### config.mk
export PLATFORM = asap7
export DESIGN_NAME = xidx_bitop_sequencer
export DESIGN_NICKNAME = d
export VERILOG_FILES = /design/src/rtl/xidx_bitop_sequencer_pkg.sv /design/src/rtl/xidx_beat_counter.sv /design/src/rtl/xidx_bitop_sequencer.sv
export SDC_FILE = /design/constraint.sdc
export NUM_CORES = 1
export LEC_CHECK = 0
export ABC_AREA = 1
export CORE_MARGIN = 1
export CORE_UTILIZATION = 35
export CORNER = BC
export CTS_BUF_LIST = BUFx16f_ASAP7_75t_R
export CTS_CLUSTER_DIAMETER = 5
export CTS_CLUSTER_SIZE = 25
export DETAILED_ROUTE_END_ITERATION = 12
export DONT_BUFFER_PORTS = 1
export PLACE_DENSITY = 0.49
export SYNTH_ARGS = -nofsm -noshare
export SYNTH_HDL_FRONTEND = slang
export SYNTH_SLANG_ARGS = --single-unit
### constraint.sdc
# times in ps, capacitances in fF
create_clock -name clk -period 210 [get_ports clk]
set_input_delay 10.5 -clock clk [delete_from_list [all_inputs] [get_ports clk]]
set_output_delay 10.5 -clock clk [all_outputs]
set_load 3 [all_outputs]
### src/rtl/xidx_bitop_sequencer_pkg.sv
// Shared types and helpers for the indexed bit/rotate op sequencer.
// Holds the state encoding, opcode class constants and small decode helpers.
package xidx_bitop_sequencer_pkg;

  typedef enum logic [2:0] {
    ST_IDLE,
    ST_ADDR,
    ST_RD,
    ST_EXEC,
    ST_WR
  } state_t;

  // Opcode class lives in opcode[7:6]; any class with bit 1 set is RES/SET.
  localparam logic [1:0] OPC_ROT    = 2'b00;
  localparam logic [1:0] OPC_BIT    = 2'b01;
  localparam logic [1:0] OPC_RESSET = 2'b10;

  function automatic logic is_bit_op(input logic [1:0] cls);
    return (cls == OPC_BIT);
  endfunction

  function automatic logic is_resset_op(input logic [1:0] cls);
    return ((cls & OPC_RESSET) == OPC_RESSET);
  endfunction

  function automatic logic is_low_lane_op(input logic [1:0] cls);
    return (cls == OPC_ROT) || (cls == OPC_BIT);
  endfunction

  // True when exactly one of the low n bits of v is set.
  function automatic logic onehot_ok(input logic [31:0] v, input int n);
    int cnt;
    cnt = 0;
    for (int i = 0; i < 32; i++) begin
      if ((i < n) && v[i]) cnt++;
    end
    return (cnt == 1);
  endfunction

  function automatic int beat_w(input int mem_len);
    return (mem_len > 1) ? $clog2(mem_len) : 1;
  endfunction

endpackage

### src/rtl/xidx_beat_counter.sv
// Beat counter shared by the read and write memory cycles.
// Counts 0..MEM_LEN-1, then holds on the last beat until ready.
module xidx_beat_counter
  import xidx_bitop_sequencer_pkg::*;
#(
  parameter int MEM_LEN = 3,
  parameter int BEAT_W  = 2
) (
  input  logic              clk,
  input  logic              reset,
  input  logic              clear,
  input  logic              run,
  input  logic              ready,
  output logic [BEAT_W-1:0] beat,
  output logic              last,
  output logic              accept
);

  localparam logic [BEAT_W-1:0] LAST_BEAT = BEAT_W'(MEM_LEN - 1);

  assign last   = (beat == LAST_BEAT);
  assign accept = run && last && ready;

  always_ff @(posedge clk) begin
    if (reset || clear) begin
      beat <= '0;
    end else if (run) begin
      if (!last) begin
        beat <= beat + 1'b1;
      end else if (ready) begin
        beat <= '0;
      end
    end
  end

endmodule

### src/rtl/xidx_bitop_sequencer.sv
// Self-timed sequencer for indexed bit/rotate/shift ops on (idx+d).
// Walks ADDR, read beats, EXEC and write beats, emitting one-cycle control strobes.
module xidx_bitop_sequencer
  import xidx_bitop_sequencer_pkg::*;
#(
  parameter  int MEM_LEN = 3,
  parameter  int N_IDX   = 2,
  localparam int STEP_W  = $clog2(2 * MEM_LEN + 3)
) (
  input  logic               clk,
  input  logic               reset,
  input  logic               start,
  input  logic [7:0]         opcode,
  input  logic [N_IDX-1:0]   idx_sel,
  input  logic               mem_ready,
  input  logic               abort,
  output logic               busy,
  output logic [STEP_W-1:0]  step,
  output logic               write_dtex,
  output logic [MEM_LEN-1:0] rd_strobe,
  output logic [MEM_LEN-1:0] wr_strobe,
  output logic               sel_ad_dtexdt,
  output logic               sel_ad_alu,
  output logic               sel_dt_dt,
  output logic               write_dt,
  output logic               alu_add,
  output logic               sel_opold_low,
  output logic [N_IDX-1:0]   sel_idx_high,
  output logic               alu_sel_dt_low,
  output logic               alu_sel_dt_high,
  output logic               enable_bit,
  output logic               done,
  output logic               set_cm1,
  output logic [N_IDX-1:0]   reset_prefix
);

  localparam int BEAT_W = beat_w(MEM_LEN);

  state_t             state, state_next;
  logic [7:0]         opc_q;
  logic [N_IDX-1:0]   idx_q;
  logic [BEAT_W-1:0]  beat;
  logic               beat_last;
  logic               beat_accept;
  logic               in_mem;
  logic               launch;
  logic [MEM_LEN-1:0] beat_onehot;
  logic [1:0]         cls;
  logic               unused_opc_bits;

  assign cls             = opc_q[7:6];
  assign unused_opc_bits = ^opc_q[5:0] ^ beat_last;
  assign in_mem          = (state == ST_RD) || (state == ST_WR);
  assign launch          = (state == ST_IDLE) && start && onehot_ok(32'(idx_sel), N_IDX);

  xidx_beat_counter #(
    .MEM_LEN(MEM_LEN),
    .BEAT_W (BEAT_W)
  ) u_beat (
    .clk   (clk),
    .reset (reset),
    .clear (abort || !in_mem),
    .run   (in_mem && !abort),
    .ready (mem_ready),
    .beat  (beat),
    .last  (beat_last),
    .accept(beat_accept)
  );

  always_ff @(posedge clk) begin
    if (reset) begin
      state <= ST_IDLE;
      opc_q <= '0;
      idx_q <= '0;
    end else begin
      state <= state_next;
      if (launch) begin
        opc_q <= opcode;
        idx_q <= idx_sel;
      end
    end
  end

  // abort wins over everything but reset, including a pending mem_ready accept.
  always_comb begin
    state_next = state;
    case (state)
      ST_IDLE: if (launch) state_next = ST_ADDR;
      ST_ADDR: state_next = abort ? ST_IDLE : ST_RD;
      ST_RD: begin
        if (abort)            state_next = ST_IDLE;
        else if (beat_accept) state_next = ST_EXEC;
      end
      ST_EXEC: begin
        if (abort || is_bit_op(cls)) state_next = ST_IDLE;
        else                         state_next = ST_WR;
      end
      ST_WR: begin
        if (abort || beat_accept) state_next = ST_IDLE;
      end
      default: state_next = ST_IDLE;
    endcase
  end

  always_comb begin
    for (int k = 0; k < MEM_LEN; k++) begin
      beat_onehot[k] = (beat == BEAT_W'(k));
    end
  end

  always_comb begin
    busy            = (state != ST_IDLE);
    step            = '0;
    write_dtex      = 1'b0;
    rd_strobe       = '0;
    wr_strobe       = '0;
    sel_ad_dtexdt   = 1'b0;
    sel_ad_alu      = 1'b0;
    sel_dt_dt       = 1'b0;
    write_dt        = 1'b0;
    alu_add         = 1'b0;
    sel_opold_low   = 1'b0;
    sel_idx_high    = '0;
    alu_sel_dt_low  = 1'b0;
    alu_sel_dt_high = 1'b0;
    enable_bit      = 1'b0;
    done            = 1'b0;
    case (state)
      ST_ADDR: begin
        step          = STEP_W'(1);
        write_dtex    = 1'b1;
        alu_add       = 1'b1;
        sel_opold_low = 1'b1;
        sel_idx_high  = idx_q;
      end
      ST_RD: begin
        step          = STEP_W'(2) + STEP_W'(beat);
        sel_ad_dtexdt = 1'b1;
        rd_strobe     = beat_onehot;
        write_dt      = beat_accept;
      end
      ST_EXEC: begin
        step            = STEP_W'(MEM_LEN + 2);
        enable_bit      = 1'b1;
        alu_sel_dt_low  = is_low_lane_op(cls);
        alu_sel_dt_high = is_resset_op(cls);
        write_dt        = !is_bit_op(cls);
        done            = is_bit_op(cls) && !abort;
      end
      ST_WR: begin
        step          = STEP_W'(MEM_LEN + 3) + STEP_W'(beat);
        sel_ad_alu    = 1'b1;
        sel_dt_dt     = 1'b1;
        alu_add       = 1'b1;
        sel_opold_low = 1'b1;
        sel_idx_high  = idx_q;
        wr_strobe     = beat_onehot;
        done          = beat_accept;
      end
      default: ;
    endcase
    set_cm1      = done;
    reset_prefix = done ? idx_q : '0;
  end

endmodule

**After elaboration in Yosys (flattened, before gate mapping)**

Index checks and enable logic that the tools add are counted.

- Register bits: 15
- Output and inout bits: 27

- Add/sub/neg operators: 4
- Equality and inequality tests: 12
- Multiplexer cells: 25
- Reductions and logical operators: 22

Operator list:

| kind | number |
|---|---|
| 32-bit by 2-bit == test with 1-bit output (second input constant) | 1 |
| 32-bit 2-to-1 mux | 1 |
| 3-bit 2-to-1 mux | 7 |
| 4-bit case mux with 4 select lines | 1 |
| 3-bit case mux with 5 select lines | 1 |
| 2-bit 2-to-1 mux | 5 |
| 1-bit 2-to-1 mux | 8 |
| 3-bit by 2-bit == test with 1-bit output (second input constant) | 2 |
| 1-bit logical AND | 6 |
| 1-bit logical OR | 6 |
| 3-bit by 2-bit adder with 4-bit output (first input constant) | 1 |
| 2-bit by 1-bit == test with 1-bit output (second input constant) | 2 |
| 2-bit logical NOT | 2 |
| 2-bit inequality test (second input constant) | 2 |
| 1-bit case mux with 2 select lines | 2 |
| 2-bit by 2-bit adder with 3-bit output (first input constant) | 1 |
| 3-bit by 1-bit == test with 1-bit output (second input constant) | 1 |
| 3-bit == test (second input constant) | 1 |
| 1-bit logical NOT | 3 |
| 3-bit logical NOT | 1 |
| 3-bit inequality test (second input constant) | 1 |
| 3-bit AND reduction | 1 |
| 3-bit nonzero test | 1 |
| 1-bit by 1-bit adder with 2-bit output (second input constant) | 1 |
| 5 further kinds | 5 |

**Logic depth before layout (Yosys ltp)**

Gate-level depths: netlist (run 1).

- Depth after elaboration: 8
- Depth in mapped cells: 7

**Cells and area by module**

A second synthesis (run 1) with hierarchy kept.

- Cells, all modules: 109
- Area, all modules: 12.335 um^2

By module, submodules not included:

| module | times used | cells an instance | area each (um^2) | seq. area each (um^2) |
|---|---|---|---|---|
| xidx_bitop_sequencer | 1 | 92 | 10.352 | 2.041 |
| xidx_beat_counter | 1 | 17 | 1.983 | 0.583 |

**Worst setup path before layout (run 1)**

Ideal clock, no wire load.

- Path kind: register to output
- Start: register state[1]
- End: output port set_cm1
- Arrival: 167.6 ps
- Data required time: 199.5 ps
- Setup slack: 31.9 ps
- Stages on the path, launching flop included: 8
- Buffers on the path: 1
- Cells stage by stage: DFFHQNx1 > INVx1 > NAND2x1 > NOR2x2 > AND3x1 > OAI21x1 > INVx1 > BUFx2

- Word-level cells in the longest chain between the ends: 6

Ends and longest elaborated chain:

| what | RTL line | source |
|---|---|---|
| start, declared | xidx_bitop_sequencer.sv:39 | `state_t state, state_next;` |
| start signal, assigned | xidx_bitop_sequencer.sv:76 | `state <= state_next;` |
| 3-bit by 2-bit == test with 1-bit output / 3-bit == test (equally long branches) | xidx_bitop_sequencer.sv:53, xidx_bitop_sequencer.sv:128 |  |
| 1-bit logical OR | xidx_bitop_sequencer.sv:53 | `assign in_mem = (state == ST_RD) \|\| (state == ST_WR);` |
| 1-bit logical AND | xidx_bitop_sequencer.sv:63 | `.run (in_mem && !abort),` |
| 1-bit logical AND (2 in series) | xidx_beat_counter.sv:22 | `assign accept = run && last && ready;` |
| 1-bit case mux with 2 select lines * | xidx_bitop_sequencer.sv:128 | `case (state)` |
| end, declared | xidx_bitop_sequencer.sv:33 | `output logic set_cm1,` |

Every way passes the cells marked *; elsewhere a longest branch is shown, timed or not.

**Final worst setup path (run 1)**

Same ends and word-level chain as after synthesis.

==> results of run 1 <==
placed cells by master, fill, tap and decap left out:
cell type	synthesis	final
BUFx16f	0	3
DFFHQNx1	9	9
INVx2	2	2
OA21x2	3	3
AND2x2	6	6
OR2x2	1	1
NOR2x1	10	10
BUFx3	2	3
INVx1	15	16
NOR2x2	4	4
AO22x1	1	1
OAI21x1	7	7
AND3x2	1	1
OR5x1	2	2
NAND2x1	7	7
AO21x1	4	4
OA211x2	1	1
NAND2x2	1	1
BUFx2	4	10
INVx3	1	1
AND2x4	1	1
AND3x1	11	11
NOR3x1	1	1
AOI21x1	4	4
NAND3x1	2	2
how the worst max path moves through the flow:
| stage | startpoint | endpoint |
|---|---|---|
| 5_1_grt | state[1] | done |
| 3_5_place_dp | state[1] | set_cm1 |
| 2_1_floorplan | state[1] | set_cm1 |
| 4_1_cts | state[1] | set_cm1 |
| 6_report | state[1] | set_cm1 |
| 3_3_place_gp | state[1] | set_cm1 |
flip-flops by register name, indices dropped and copies added, names as in the netlist:
signal,flops
idx_q,2
u_beat.beat,2
opc_q,2
state,3
metal layers:
metal  GRT usage [%]  vias to the layer above  part of all wire [%]
M3             9.283                       45                    43
M2             10.50                      409                    37
M7                 0                        -                     0
M5             3.463                        0                   9.3
M1                 -                      340                     -
M4             2.827                       28                    10
M6                 0                        0                     0
stage by stage:
stage,utilization (%),instances,instance area (µm²)
after floorplan,-,101,11.02
after global placement,39.42,137,11.84
after detailed placement,39.42,137,11.84
after CTS,45.19,151,13.57
after global routing,45.19,151,13.57
final,45.19,151,13.57
cells by family (layout without fill, tap and decap cells):
logic type,after synthesis,in the layout
AOI/OAI and AO/OA,20,20
buffers and inverters,25,35
DFF,9,9
and+or+nand+nor,47,47
Yosys cell counts:
cell type | n | area [µm²]
AO21x1 | 4 | 0.3499
AND3x1 | 11 | 0.9623
AND2x4 | 1 | 0.1458
OR2x2 | 1 | 0.08748
NAND2x1 | 7 | 0.6124
NOR3x1 | 1 | 0.1604
NOR2x1 | 10 | 0.8748
NAND3x1 | 2 | 0.3208
BUFx2 | 4 | 0.2916
AND2x2 | 6 | 0.5249
OR5x1 | 2 | 0.2333
INVx1 | 15 | 0.6561
OA211x2 | 1 | 0.1166
OAI21x1 | 7 | 0.8165
INVx2 | 2 | 0.1166
BUFx3 | 2 | 0.1750
NOR2x2 | 4 | 0.5832
AOI21x1 | 4 | 0.4666
INVx3 | 1 | 0.07290
OA21x2 | 3 | 0.3062
AND3x2 | 1 | 0.1021
NAND2x2 | 1 | 0.1458
AO22x1 | 1 | 0.1312
DFFHQNx1 | 9 | 2.624
BUFx6f | 1 | 0.1458
tightest hold or removal path: stages:
cell and delay [ps]:
INVx1 3, AND3x1 10, OA21x2 16
power by group:
| part | switching [mW] | internal, mW | leakage [nW] |
|---|---|---|---|
| clock | 0.0362 | 0.131 | 0.995 |
| combinational | 0.0333 | 0.0203 | 5.88 |
| sequential | 0.00538 | 0.0711 | 1.47 |
| total | 0.0749 | 0.222 | 8.35 |
repair_timing:
action | in CTS | in global routing
resized for setup | 0 | 0
setup buffers | 0 | 0
hold buffers | 10 | 0
hold endpoints to repair | 8 | 0
final cells by class:
| cell class | instances | area, µm² | area share (%) |
|---|---|---|---|
| clock buffers | 3 | 0.9623 | 7.089 |
| inverters | 18 | 0.8456 | 6.230 |
| multi-input cells | 67 | 6.940 | 51.13 |
| repair buffers | 13 | 0.9914 | 7.304 |
| clock inverters | 1 | 0.04374 | 0.3222 |
| flip-flops and latches | 9 | 2.624 | 19.33 |
| well taps | 40 | 1.166 | 8.593 |
==> impl.org, run 1 <==
** Placed design
- Weighted congestion reported at the end of routability-driven placement :: 0.4874
- Worst slack after detailed placement :: 37.14 ps
- The wire-length estimate of the detail-placed layout is 182.6 µm.
- During placement, the flow inserted port buffers numbering 0.

** Layout
- The net count of the finished layout is 127.
- Proportion of layout cells with a drive suffix above 1 :: 33.33%
- Counting the fill cells in the layout gives 185.
- From synthesis to final layout, the design area changed by 23.15%.
- The repair_antennas step left the layout with diodes totalling 0.

** CTS
- TritonCTS built the clock tree.
- In this run the number of H-tree levels came out at 1.
- Clock sink count :: 9
- CTS buffer count :: 3
- After clock tree synthesis, the clock-pin slew on the worst setup and hold paths is 6 ps.
- Maximum clock insertion buffer count :: 2
- Buffer cell driving the clock tree root :: BUFx16f
- Latest clock arrival within the worst-skew pair :: 27 ps

** Route
- DRC :: 0
- Summed over all nets, wire length on M3 after detailed routing comes to 98 µm.
- Initial DRC Count :: 6
- Routed wire length :: 226 µm
- The first TritonRoute pass finished after 2 iterations.
- The routed layout has 822 vias.
- Routed length per instance :: 1.497 µm
- M4 WL post-DR :: 23 µm
- Antenna viol nets, final :: 0
- Number of vias per cell after detailed routing :: 5.444
- M2 wire length :: 83 µm

** Timing
- Timing would allow up to 4.961 GHz.
- Smallest hold slack :: 1.302 ps
- Counting I/O delays and the setup requirement, the final critical path takes 201.6 ps.
- At the pin with the least slew margin, the transition time is 52.82 ps.
- Post-Route Skew :: 1.015 ps
- Number of slew-limit violations in the final report :: 0
- Setup total negative slack on the finished layout was measured at 0 ps.
- Final setup violation count :: 0
- Headroom to the max-slew limit :: 83.49%
- Unrepaired setup endpoints after global routing :: no
- Final worst setup slack :: 8.409 ps
- Hold Vio Cnt, Final :: 0
- The worst path uses 96.00% of the clock period.

** Synthesis
- Area fraction in compound gates after synthesis :: 19.84%
- The netlist uses 25 different library cells.
- Nets in the synthesized netlist :: 116
- Synthesis inferred 9 register bits.
- Summing the areas of all fa, ha and maj instances in the mapped netlist gives 0% of the synthesized area.
- After synthesis, the largest family of logic cells by area is simple AND/OR/NAND/NOR gates.
- A synthesized cell averages 0.1091 µm².
- Xor and xnor area share after synthesis :: 0%
- The synthesized netlist occupies a cell area of 11.02 µm².
- Post-synthesis cell count :: 101
- Of the total synthesized cell area, the portion taken by AND, OR, NAND and NOR gates is 43.12%.
- For this run, the number of Yosys warnings is 1.
- Summing the sequential cell areas from Yosys gives 23.81% of the chip area.

** Pwr
- Total power :: 0.2971 mW
- PwrDens :: 21890 nW/µm²
- The analysis attributes to cell leakage a power of 8.346 nW.
- VDD sags by at most 0.009759 V.

** Setup path
- Kind of cell adding the most delay to the critical path :: simple AND/OR/NAND/NOR gates
- Count of cells along the worst register-to-register path :: 6
- Counting buffers and inverters, the worst setup path is 6 cells deep.
- Ordered list of cells on the worst path :: INVx1, NAND2x1, NOR2x2, AND3x1, OAI21x1, INVx1
- Worst r2r dst :: idx_q[1]
- Data arrives at the worst endpoint at 191 ps.
- The cell that appears most often on the critical path is INVx1.
- Worst reg2reg setup slack :: 40 ps
- Data on the critical path is required at its endpoint by 200 ps.
- The worst register-to-register path begins at state[0].
- Buffers plus inverters on the worst setup path :: 2
- Endpoint kind of the worst setup timing path :: primary output
- By startpoint and endpoint, the worst setup path is classified as reg2out.
- In this run the worst path has a maximum fanout of 5.
- Startpoint type of the worst setup path :: flop
- Slowest stage cell on the critical path :: DFFHQNx1
- In this design, the stage delay of the slowest critical-path cell is 51 ps.

** Floorplanning
- The die is 7.611 µm wide.
- After floorplanning, the core was sized to cover 30.03 µm².
- For this configuration, the core starts out at a cell density of 36.70%.
- The floorplan step set the die height to 7.611 µm.
- Num rows :: 20
- 42 I/O pins were placed.
- The floorplan step defined a die boundary enclosing 57.93 µm².

** GRT
- Entering global routing, the biggest net connects 10 pins.
- Leftover overflow at the end of global routing :: 0
- First-pass GRT wire length :: 375 µm
- Global routing consumed, over all layers together, 5.229% of the routing resources.
- The via count of the first global-routing pass was 876.

** Job
- The tool flagged a number of max-cap violations equal to 0.

** Worst hold path
- End point of the most critical hold path :: u_beat.beat[1]
- HP Start :: mem_ready
- The worst hold path was traced through 3 stages.
- The worst hold path belongs to the class in2reg.

** Outcome
- The run finished with clean final reports.
Note: power is estimated with default switching activity, not from simulation.
==> inputs of run 2 (changes only) <==
--- a/config.mk
+++ b/config.mk
@@ -6,7 +6,7 @@
 export NUM_CORES = 1
 export LEC_CHECK = 0
 export ABC_AREA = 1
-export CORE_MARGIN = 1
+export CORE_MARGIN = 3
 export CORE_UTILIZATION = 35
 export CORNER = BC
 export CTS_BUF_LIST = BUFx16f_ASAP7_75t_R
==> constraint.sdc (replaced) <==
# times in ps, capacitances in fF
create_clock -name clk -period 200 [get_ports clk]
set_input_delay 10 -clock clk [delete_from_list [all_inputs] [get_ports clk]]
set_output_delay 10 -clock clk [all_outputs]
set_load 3 [all_outputs]
==> run 2 against run 1 <==
  * Flip-flop and latch count did not move
  * Setup slack got worse by 0.93 ps
  * Clock skew fell by 0.31 ps
  * Sequential share of layout area fell by 0.58 points
  * Hold slack got worse by 0.10 ps
  * Non-clock buffer count rose by 5
  * Critical path type unchanged
==> impl.org, run 2 (synthesized netlist as in run 1, its figures left out) <==
** Floorplanning
- Num ports :: 42
- In this run the standard cell core region covers 28.53 µm².
- Die span in y :: 11.61 µm
- Num rows :: 19
- The initial utilization of the core area, before any placement, comes to 38.63%.
- From left edge to right edge, the die measures 11.61 µm.
- The floorplan step defined a die boundary enclosing 134.8 µm².

** Pwr
- Design internal power :: 0.2348 mW
- Switching power :: 0.07917 mW
- Per report_power, the combinational group accounts for 18.9% of the total.
- Net switching is 25.22% of the power.
- In this run the static leakage power is 9.074 nW.
- In this run, flip-flops and latches consume 25.4% of the power.
- Clock network fraction of total power :: 55.7%
- Worst voltage drop across the vdd grid :: 0.01225 V
- Dividing total power by cell area gives a power density of 22430 nW/µm².

** Setup path
- Required time of the worst setup path :: 190 ps
- The critical path in this run is classified as reg2out.
- Buffers plus inverters on the worst setup path :: 1
- Startpoint type of the worst setup path :: flop
- The worst register-to-register path has a depth of 7.
- Ordered list of cells on the worst path :: INVx2, NOR2x1, NAND2x1, NOR2x1, AO21x1
- Largest incremental delay on the critical path :: 53 ps
- Worst reg2reg setup slack :: 26 ps
- Data arrival time at the worst-slack endpoint :: 183 ps
- The worst setup path is captured at a primary output.
- Kind of cell adding the most delay to the critical path :: flip-flops
- Slowest stage cell on the critical path :: DFFHQNx1
- In this run the critical register-to-register path is launched from state[2].
- Highest net fanout along the worst path :: 7
- Cell type with the highest occurrence count on the critical path :: NOR2x1
- Worst r2r dst :: state[2]

** GRT
- Entering global routing, the biggest net connects 9 pins.
- Vias in the first global route :: 880
- For this run the aggregate overflow at the end of global routing stands at 0.
- First-pass GRT wire length :: 452 µm
- For this run, the total global-route usage over all layers was measured as 2.711%.

** Layout
- The library cell used most frequently in the layout, excluding fill and tap cells, is INVx1.
- Filler instances :: 164
- The net count of the finished layout is 132.
- From synthesis to final layout, the design area changed by 26.99%.
- The repair_antennas step left the layout with diodes totalling 0.
- Register ranked first by flip-flop count :: state
- Proportion of layout cells with a drive suffix above 1 :: 37.07%
- The library cells used most frequently in the layout, excluding fill and tap cells, are INVx1 (16), AND3x1 (11), BUFx2 (11).
- The register with the most flip-flops in the layout has 3 of them.

** Timing
- Unrepaired setup endpoints after global routing :: no
- For the finished layout, the period the worst path requires is 192.5 ps.
- Timing would allow up to 5.194 GHz.
- Clock skew on the completed layout was measured at 0.7070 ps.
- The count of pins over their slew limit is 0.
- Hold Vio Cnt, Final :: 0
- Headroom to the max-slew limit :: 83.44%
- For the pin with the worst max-slew slack, the measured transition is 52.98 ps.
- Final setup violation count :: 0
- Across all setup checks in the final design, the least slack found is 7.479 ps.
- In the finished design, the share of the clock period the worst path needs comes to 96.26%.
- Setup total negative slack on the finished layout was measured at 0 ps.

** Route
- The detail route stage leaves a number of antenna-violating nets equal to 0.
- Routed wire length :: 297 µm
- M3 wirelength from detailed routing :: 132 µm
- M2 wire length :: 95 µm
- After detailed routing, the number of remaining DRC violations is 0.
- For this run, the detailed router's first-pass iteration total came to 2.
- Detailed routing placed a total of 45 µm of wire on M4.
- After detailed routing, the average wire length per cell comes to 1.929 µm.
- Total via count in the routed design :: 849
- Number of vias per cell after detailed routing :: 5.513
- Initial DRC Count :: 12

** Placed design
- At the end of routability-driven placement, the weighted congestion stood at 0.4660.
- Half-perimeter wire length of the detailed placement result :: 256.6 µm
- Count of port buffers added during placement :: 0
- At the placement stage, the worst setup path has a slack of 33.20 ps.

** CTS
- For the worst-skew pair, the clock arrives at the later sink with an insertion delay of 27 ps.
- CTS buffer count :: 3
- Counting along the longest clock path gives a buffer depth of 2.
- H-tree depth :: 1
- CTS tree :: built
- After clock tree synthesis, the clock-pin slew on the worst setup and hold paths is 6 ps.
- Post-CTS Setup Inserts :: 0
- Buffer cell driving the clock tree root :: BUFx16f
- Clock sink count :: 9

** Job
- Max-cap violations :: 0

** Worst hold path
- The worst hold path belongs to the class in2reg.
- Cell depth of the worst hold path :: 3
- The startpoint identified for the worst hold timing path is mem_ready.
- End point of the most critical hold path :: u_beat.beat[1]

** Outcome
- The run finished with clean final reports.
-- run 2: what timing repair did --
item | 4_1_cts | 5_1_grt
gates resized for setup | 0 | 1
hold buffers | 11 | 0
endpoints found under the setup margin | 0 | 2
hold endpoints to repair | 8 | 0
-- run 2: worst max path at each step --
stage	slack, ps	end	start	cells past startpoint
after floorplan	22	set_cm1	state[1]	7
after global placement	33	set_cm1	state[2]	5
after detailed placement	33	set_cm1	state[2]	5
after CTS	3	set_cm1	state[2]	5
after global routing	0.3	write_dt	state[2]	5
final	7	write_dt	state[2]	5
-- run 2: area by class of cell --
type	count	area [µm²]	area share, %
Sequential cell	9	2.624	18.75
Clock buffer	3	0.9623	6.875
Timing Repair Buffer	18	1.414	10.10
Inverter	18	0.8456	6.042
Tap cell	38	1.108	7.917
Clock inverter	1	0.04374	0.3125
Multi-Input combinational cell	67	6.998	50.00
-- run 2: layer usage --
metal	share of wire, %	vias up	global-route usage, %
M4	15	28	2.544
M1	-	350	-
M2	32	428	4.447
M5	7.7	0	1.386
M3	44	43	5.064
M6	0	0	0
M7	0	-	0
-- run 2: metrics by stage --
stage	instance area [µm²]	hold WS (ps)	std cells	util (%)	total power, mW
3_3_place_gp	12.13	6.114	139	42.51	0.1346
2_1_floorplan	11.02	12.74	101	-	0.1311
5_1_grt	14.00	0.9687	154	49.05	0.3224
3_5_place_dp	12.13	6.199	139	42.51	0.1349
4_1_cts	13.94	0.5841	154	48.85	0.3157
6_report	14.00	1.199	154	49.05	0.3140
-- run 2: power groups by stage --
stage | clock network, mW | registers (mW) | logic, mW
finish | 0.175 | 0.0798 | 0.0593
global route | 0.179 | 0.0801 | 0.0630
detailed placement | 0 | 0.0810 | 0.0538
floorplan | 0 | 0.0788 | 0.0522
CTS | 0.176 | 0.0799 | 0.0599
global placement | 0 | 0.0810 | 0.0537
-- run 2: worst min-delay path, delay by kind of cell --
kind	cells	cell delay, ps
buf+inv	1	3
compound gates	1	16
simple gates	1	10
==> inputs of run 3 (changes only) <==
==> constraint.sdc (replaced) <==
# times in ps, capacitances in fF
create_clock -name clk -period 200 [get_ports clk]
set_input_delay 0 -clock clk [delete_from_list [all_inputs] [get_ports clk]]
set_output_delay 0 -clock clk [all_outputs]
set_load 3 [all_outputs]
==> run 3 against run 2 <==
  * Utilization is 1.0 points higher
  * Count of clock-buffer cells in the layout stayed put
  * Non-clock buffer count is 5 higher
==> impl.org, run 3 (synthesized netlist as in run 1, its figures left out) <==
** Placed design
- Weighted congestion reported at the end of routability-driven placement :: 0.4656
- Number of instances in the placed design :: 137
- Worst slack after detailed placement :: 34.16 ps
- In this run the tool buffered the top-level ports with 0 buffer cells.
- Once detailed placement completed, the half-perimeter wirelength came to 257 µm.

** Layout
- Flip-flop count of the largest register after layout :: 3
- Number of nets at the end of the flow :: 137
- After filler insertion, the fill cell instance count of the layout stands at 174.
- Reg area :: 2.624 µm²
- The multi-input combinational cells in the finished layout cover a total of 6.940 µm².
- The repair_antennas step left the layout with diodes totalling 0.
- Non-Filler Instances :: 159
- The top cell types in the final layout, fill and taps aside, are BUFx2 (18), INVx1 (15), AND3x1 (11).
- Most frequent standard cell in the layout excluding fill and tap cells :: BUFx2
- Proportion of layout cells with a drive suffix above 1 :: 39.67%
- Once layout is complete, the utilization of the core stands at 50.08%.
- Register ranked first by flip-flop count :: state
- Area growth, synth to finish :: 29.64%

** Setup path
- Of all nets on the critical path, the largest fanout is 5.
- The number of buffers and inverters on the critical path is 1.
- Ordered list of cells on the worst path :: INVx1, NAND2x1, NOR2x2, AND3x1, OAI21x1, NOR2x1
- Endpoint kind of the worst setup timing path :: primary output
- The kind of cell with the highest combined delay along the critical path is simple AND/OR/NAND/NOR gates.
- The slowest stage of the critical path belongs to the cell DFFHQNx1.
- Required time of the worst setup path :: 200 ps
- For this run, the slowest stage of the critical path takes 53 ps.
- Setup slack on the worst reg-to-reg path comes out at 17 ps.
- The startpoint identified for the worst register-to-register timing path is state[0].
- The critical path starts at state[1].
- The worst setup path is launched from a flop.
- The worst setup path is of the reg2out kind.
- Data on the critical path arrives at its endpoint at 187 ps.

** CTS
- The root buffer cell chosen for the clock tree is BUFx16f.
- CTS tree :: built
- In this run the number of H-tree levels came out at 1.
- Clock-pin slew was measured on the worst setup and hold paths at 6 ps.
- In this run the deepest clock path goes through 2 buffers.
- Buffers inserted during clock tree synthesis total 3.
- CTS saw 9 sinks.
- Latest clock arrival within the worst-skew pair :: 27 ps

** Floorplanning
- The die is 11.61 µm tall.
- In this run the horizontal extent of the chip is 11.61 µm.
- In this run the core area contains 19 standard-cell rows.
- Num ports :: 42
- Core Box Area :: 28.53 µm²
- Starting density of the core :: 38.63%
- The die covers 134.8 µm².

** Outcome
- The run finished with clean final reports.

** Timing
- The number of hold-slack violations in the final timing report was 0.
- Clock period minus final worst setup slack :: 187.0 ps
- Final setup violation count :: 0
- The clock arrives with 0.6510 ps of skew.
- Adding up every negative setup slack in the final design gives 0 ps.
- Final worst setup slack :: 12.97 ps
- The count of pins over their slew limit came to 0.
- Worst slew pin tran :: 53.40 ps
- The worst pin sits at a relative slew slack of 83.31%.
- Unrepaired setup endpoints after global routing :: no
- Dividing the final minimum period by the clock period gives 93.51%.
- Top achievable clock speed :: 5.347 GHz

** GRT
- In the global route stage, overall resource usage came out at 2.751%.
- The first global-routing pass estimated 458 µm of wire.
- Leftover overflow at the end of global routing :: 0
- Maximum number of pins on one net before global-route repair :: 9
- Vias in the first global route :: 889

** Route
- Summing over every cut layer, the via total after detailed routing is 885.
- Initial DRC Count :: 22
- Dividing the detail-routed wire length by the instance count gives 1.887 µm.
- For this run, design rule violations remaining after detail routing come to 0.
- Number of vias per cell after detailed routing :: 5.566
- Antenna viol nets, final :: 0
- Routed wire length :: 300 µm
- The first TritonRoute pass finished after 3 iterations.

** Job
- Max-cap violations in this run came to 0.

** Pwr
- Power spread over the standard cell area amounts to 22200 nW/µm².
- Worst voltage drop across the vdd grid :: 0.009504 V
- Total power :: 0.3173 mW
- Leak Pwr :: 9.073 nW

** Worst hold path
- HP Start :: abort
- The worst hold path belongs to the class in2reg.
==> run 3: changes by cell type in the layout (fill, tap and decap cells not counted) <==
cell / previous run / this run
NAND2x2: 2 / 1
BUFx2: 11 / 18
INVx1: 16 / 15
BUFx3: 7 / 5
NAND2x1: 6 / 7
INVx2: 2 / 3
==> run 3: area by class of cell <==
class	instances	area share (%)
Multi-Input combinational cell	67	48.57
Sequential cell	9	18.37
Timing Repair Buffer	23	12.24
Tap cell	38	7.755
Clock buffer	3	6.735
Inverter	18	6.020
Clock inverter	1	0.3061
==> run 3: path summary, 6_finish.rpt <==
kind / depth (start not counted) / endpoint
max reg2reg: 7 / opc_q[6]
min reg2reg: 2 / u_beat.beat[0]
max: 6 / reset_prefix[0]
min: 2 / state[1]
==> run 3: where the power goes <==
group / leakage [nW] / switching (mW) / internal [mW] / total [mW]
registers: 1.47 / 0.00557 / 0.0747 / 0.0803
clock network: 0.995 / 0.0368 / 0.137 / 0.174
logic: 6.61 / 0.0374 / 0.0254 / 0.0628
==> run 3: metrics by stage <==
| step | hold WS (ps) | area [µm²] |
|---|---|---|
| 5_1_grt | 2.750 | 14.29 |
| 4_1_cts | 1.818 | 14.27 |
| 6_report | 2.107 | 14.29 |
| 2_1_floorplan | 2.735 | 11.02 |
| 3_3_place_gp | -3.902 | 11.96 |
| 3_5_place_dp | -3.825 | 11.96 |
==> run 3: repair_timing <==
item / 4_1_cts / 5_1_grt
setup endpoints to repair: 0 / 2
endpoints found under the hold margin: 9 / 0
hold buffers: 18 / 0
setup buffers: 0 / 0
gates resized for setup: 0 / 1
==> run 3: per-layer routing <==
layer	up-vias	wire (µm)	global-route usage (%)
M1	360	-	-
M2	456	99	4.798
M3	44	138	5.219
M4	25	34	1.930
M5	0	27	1.621
M6	0	0	0
M7	-	0	0
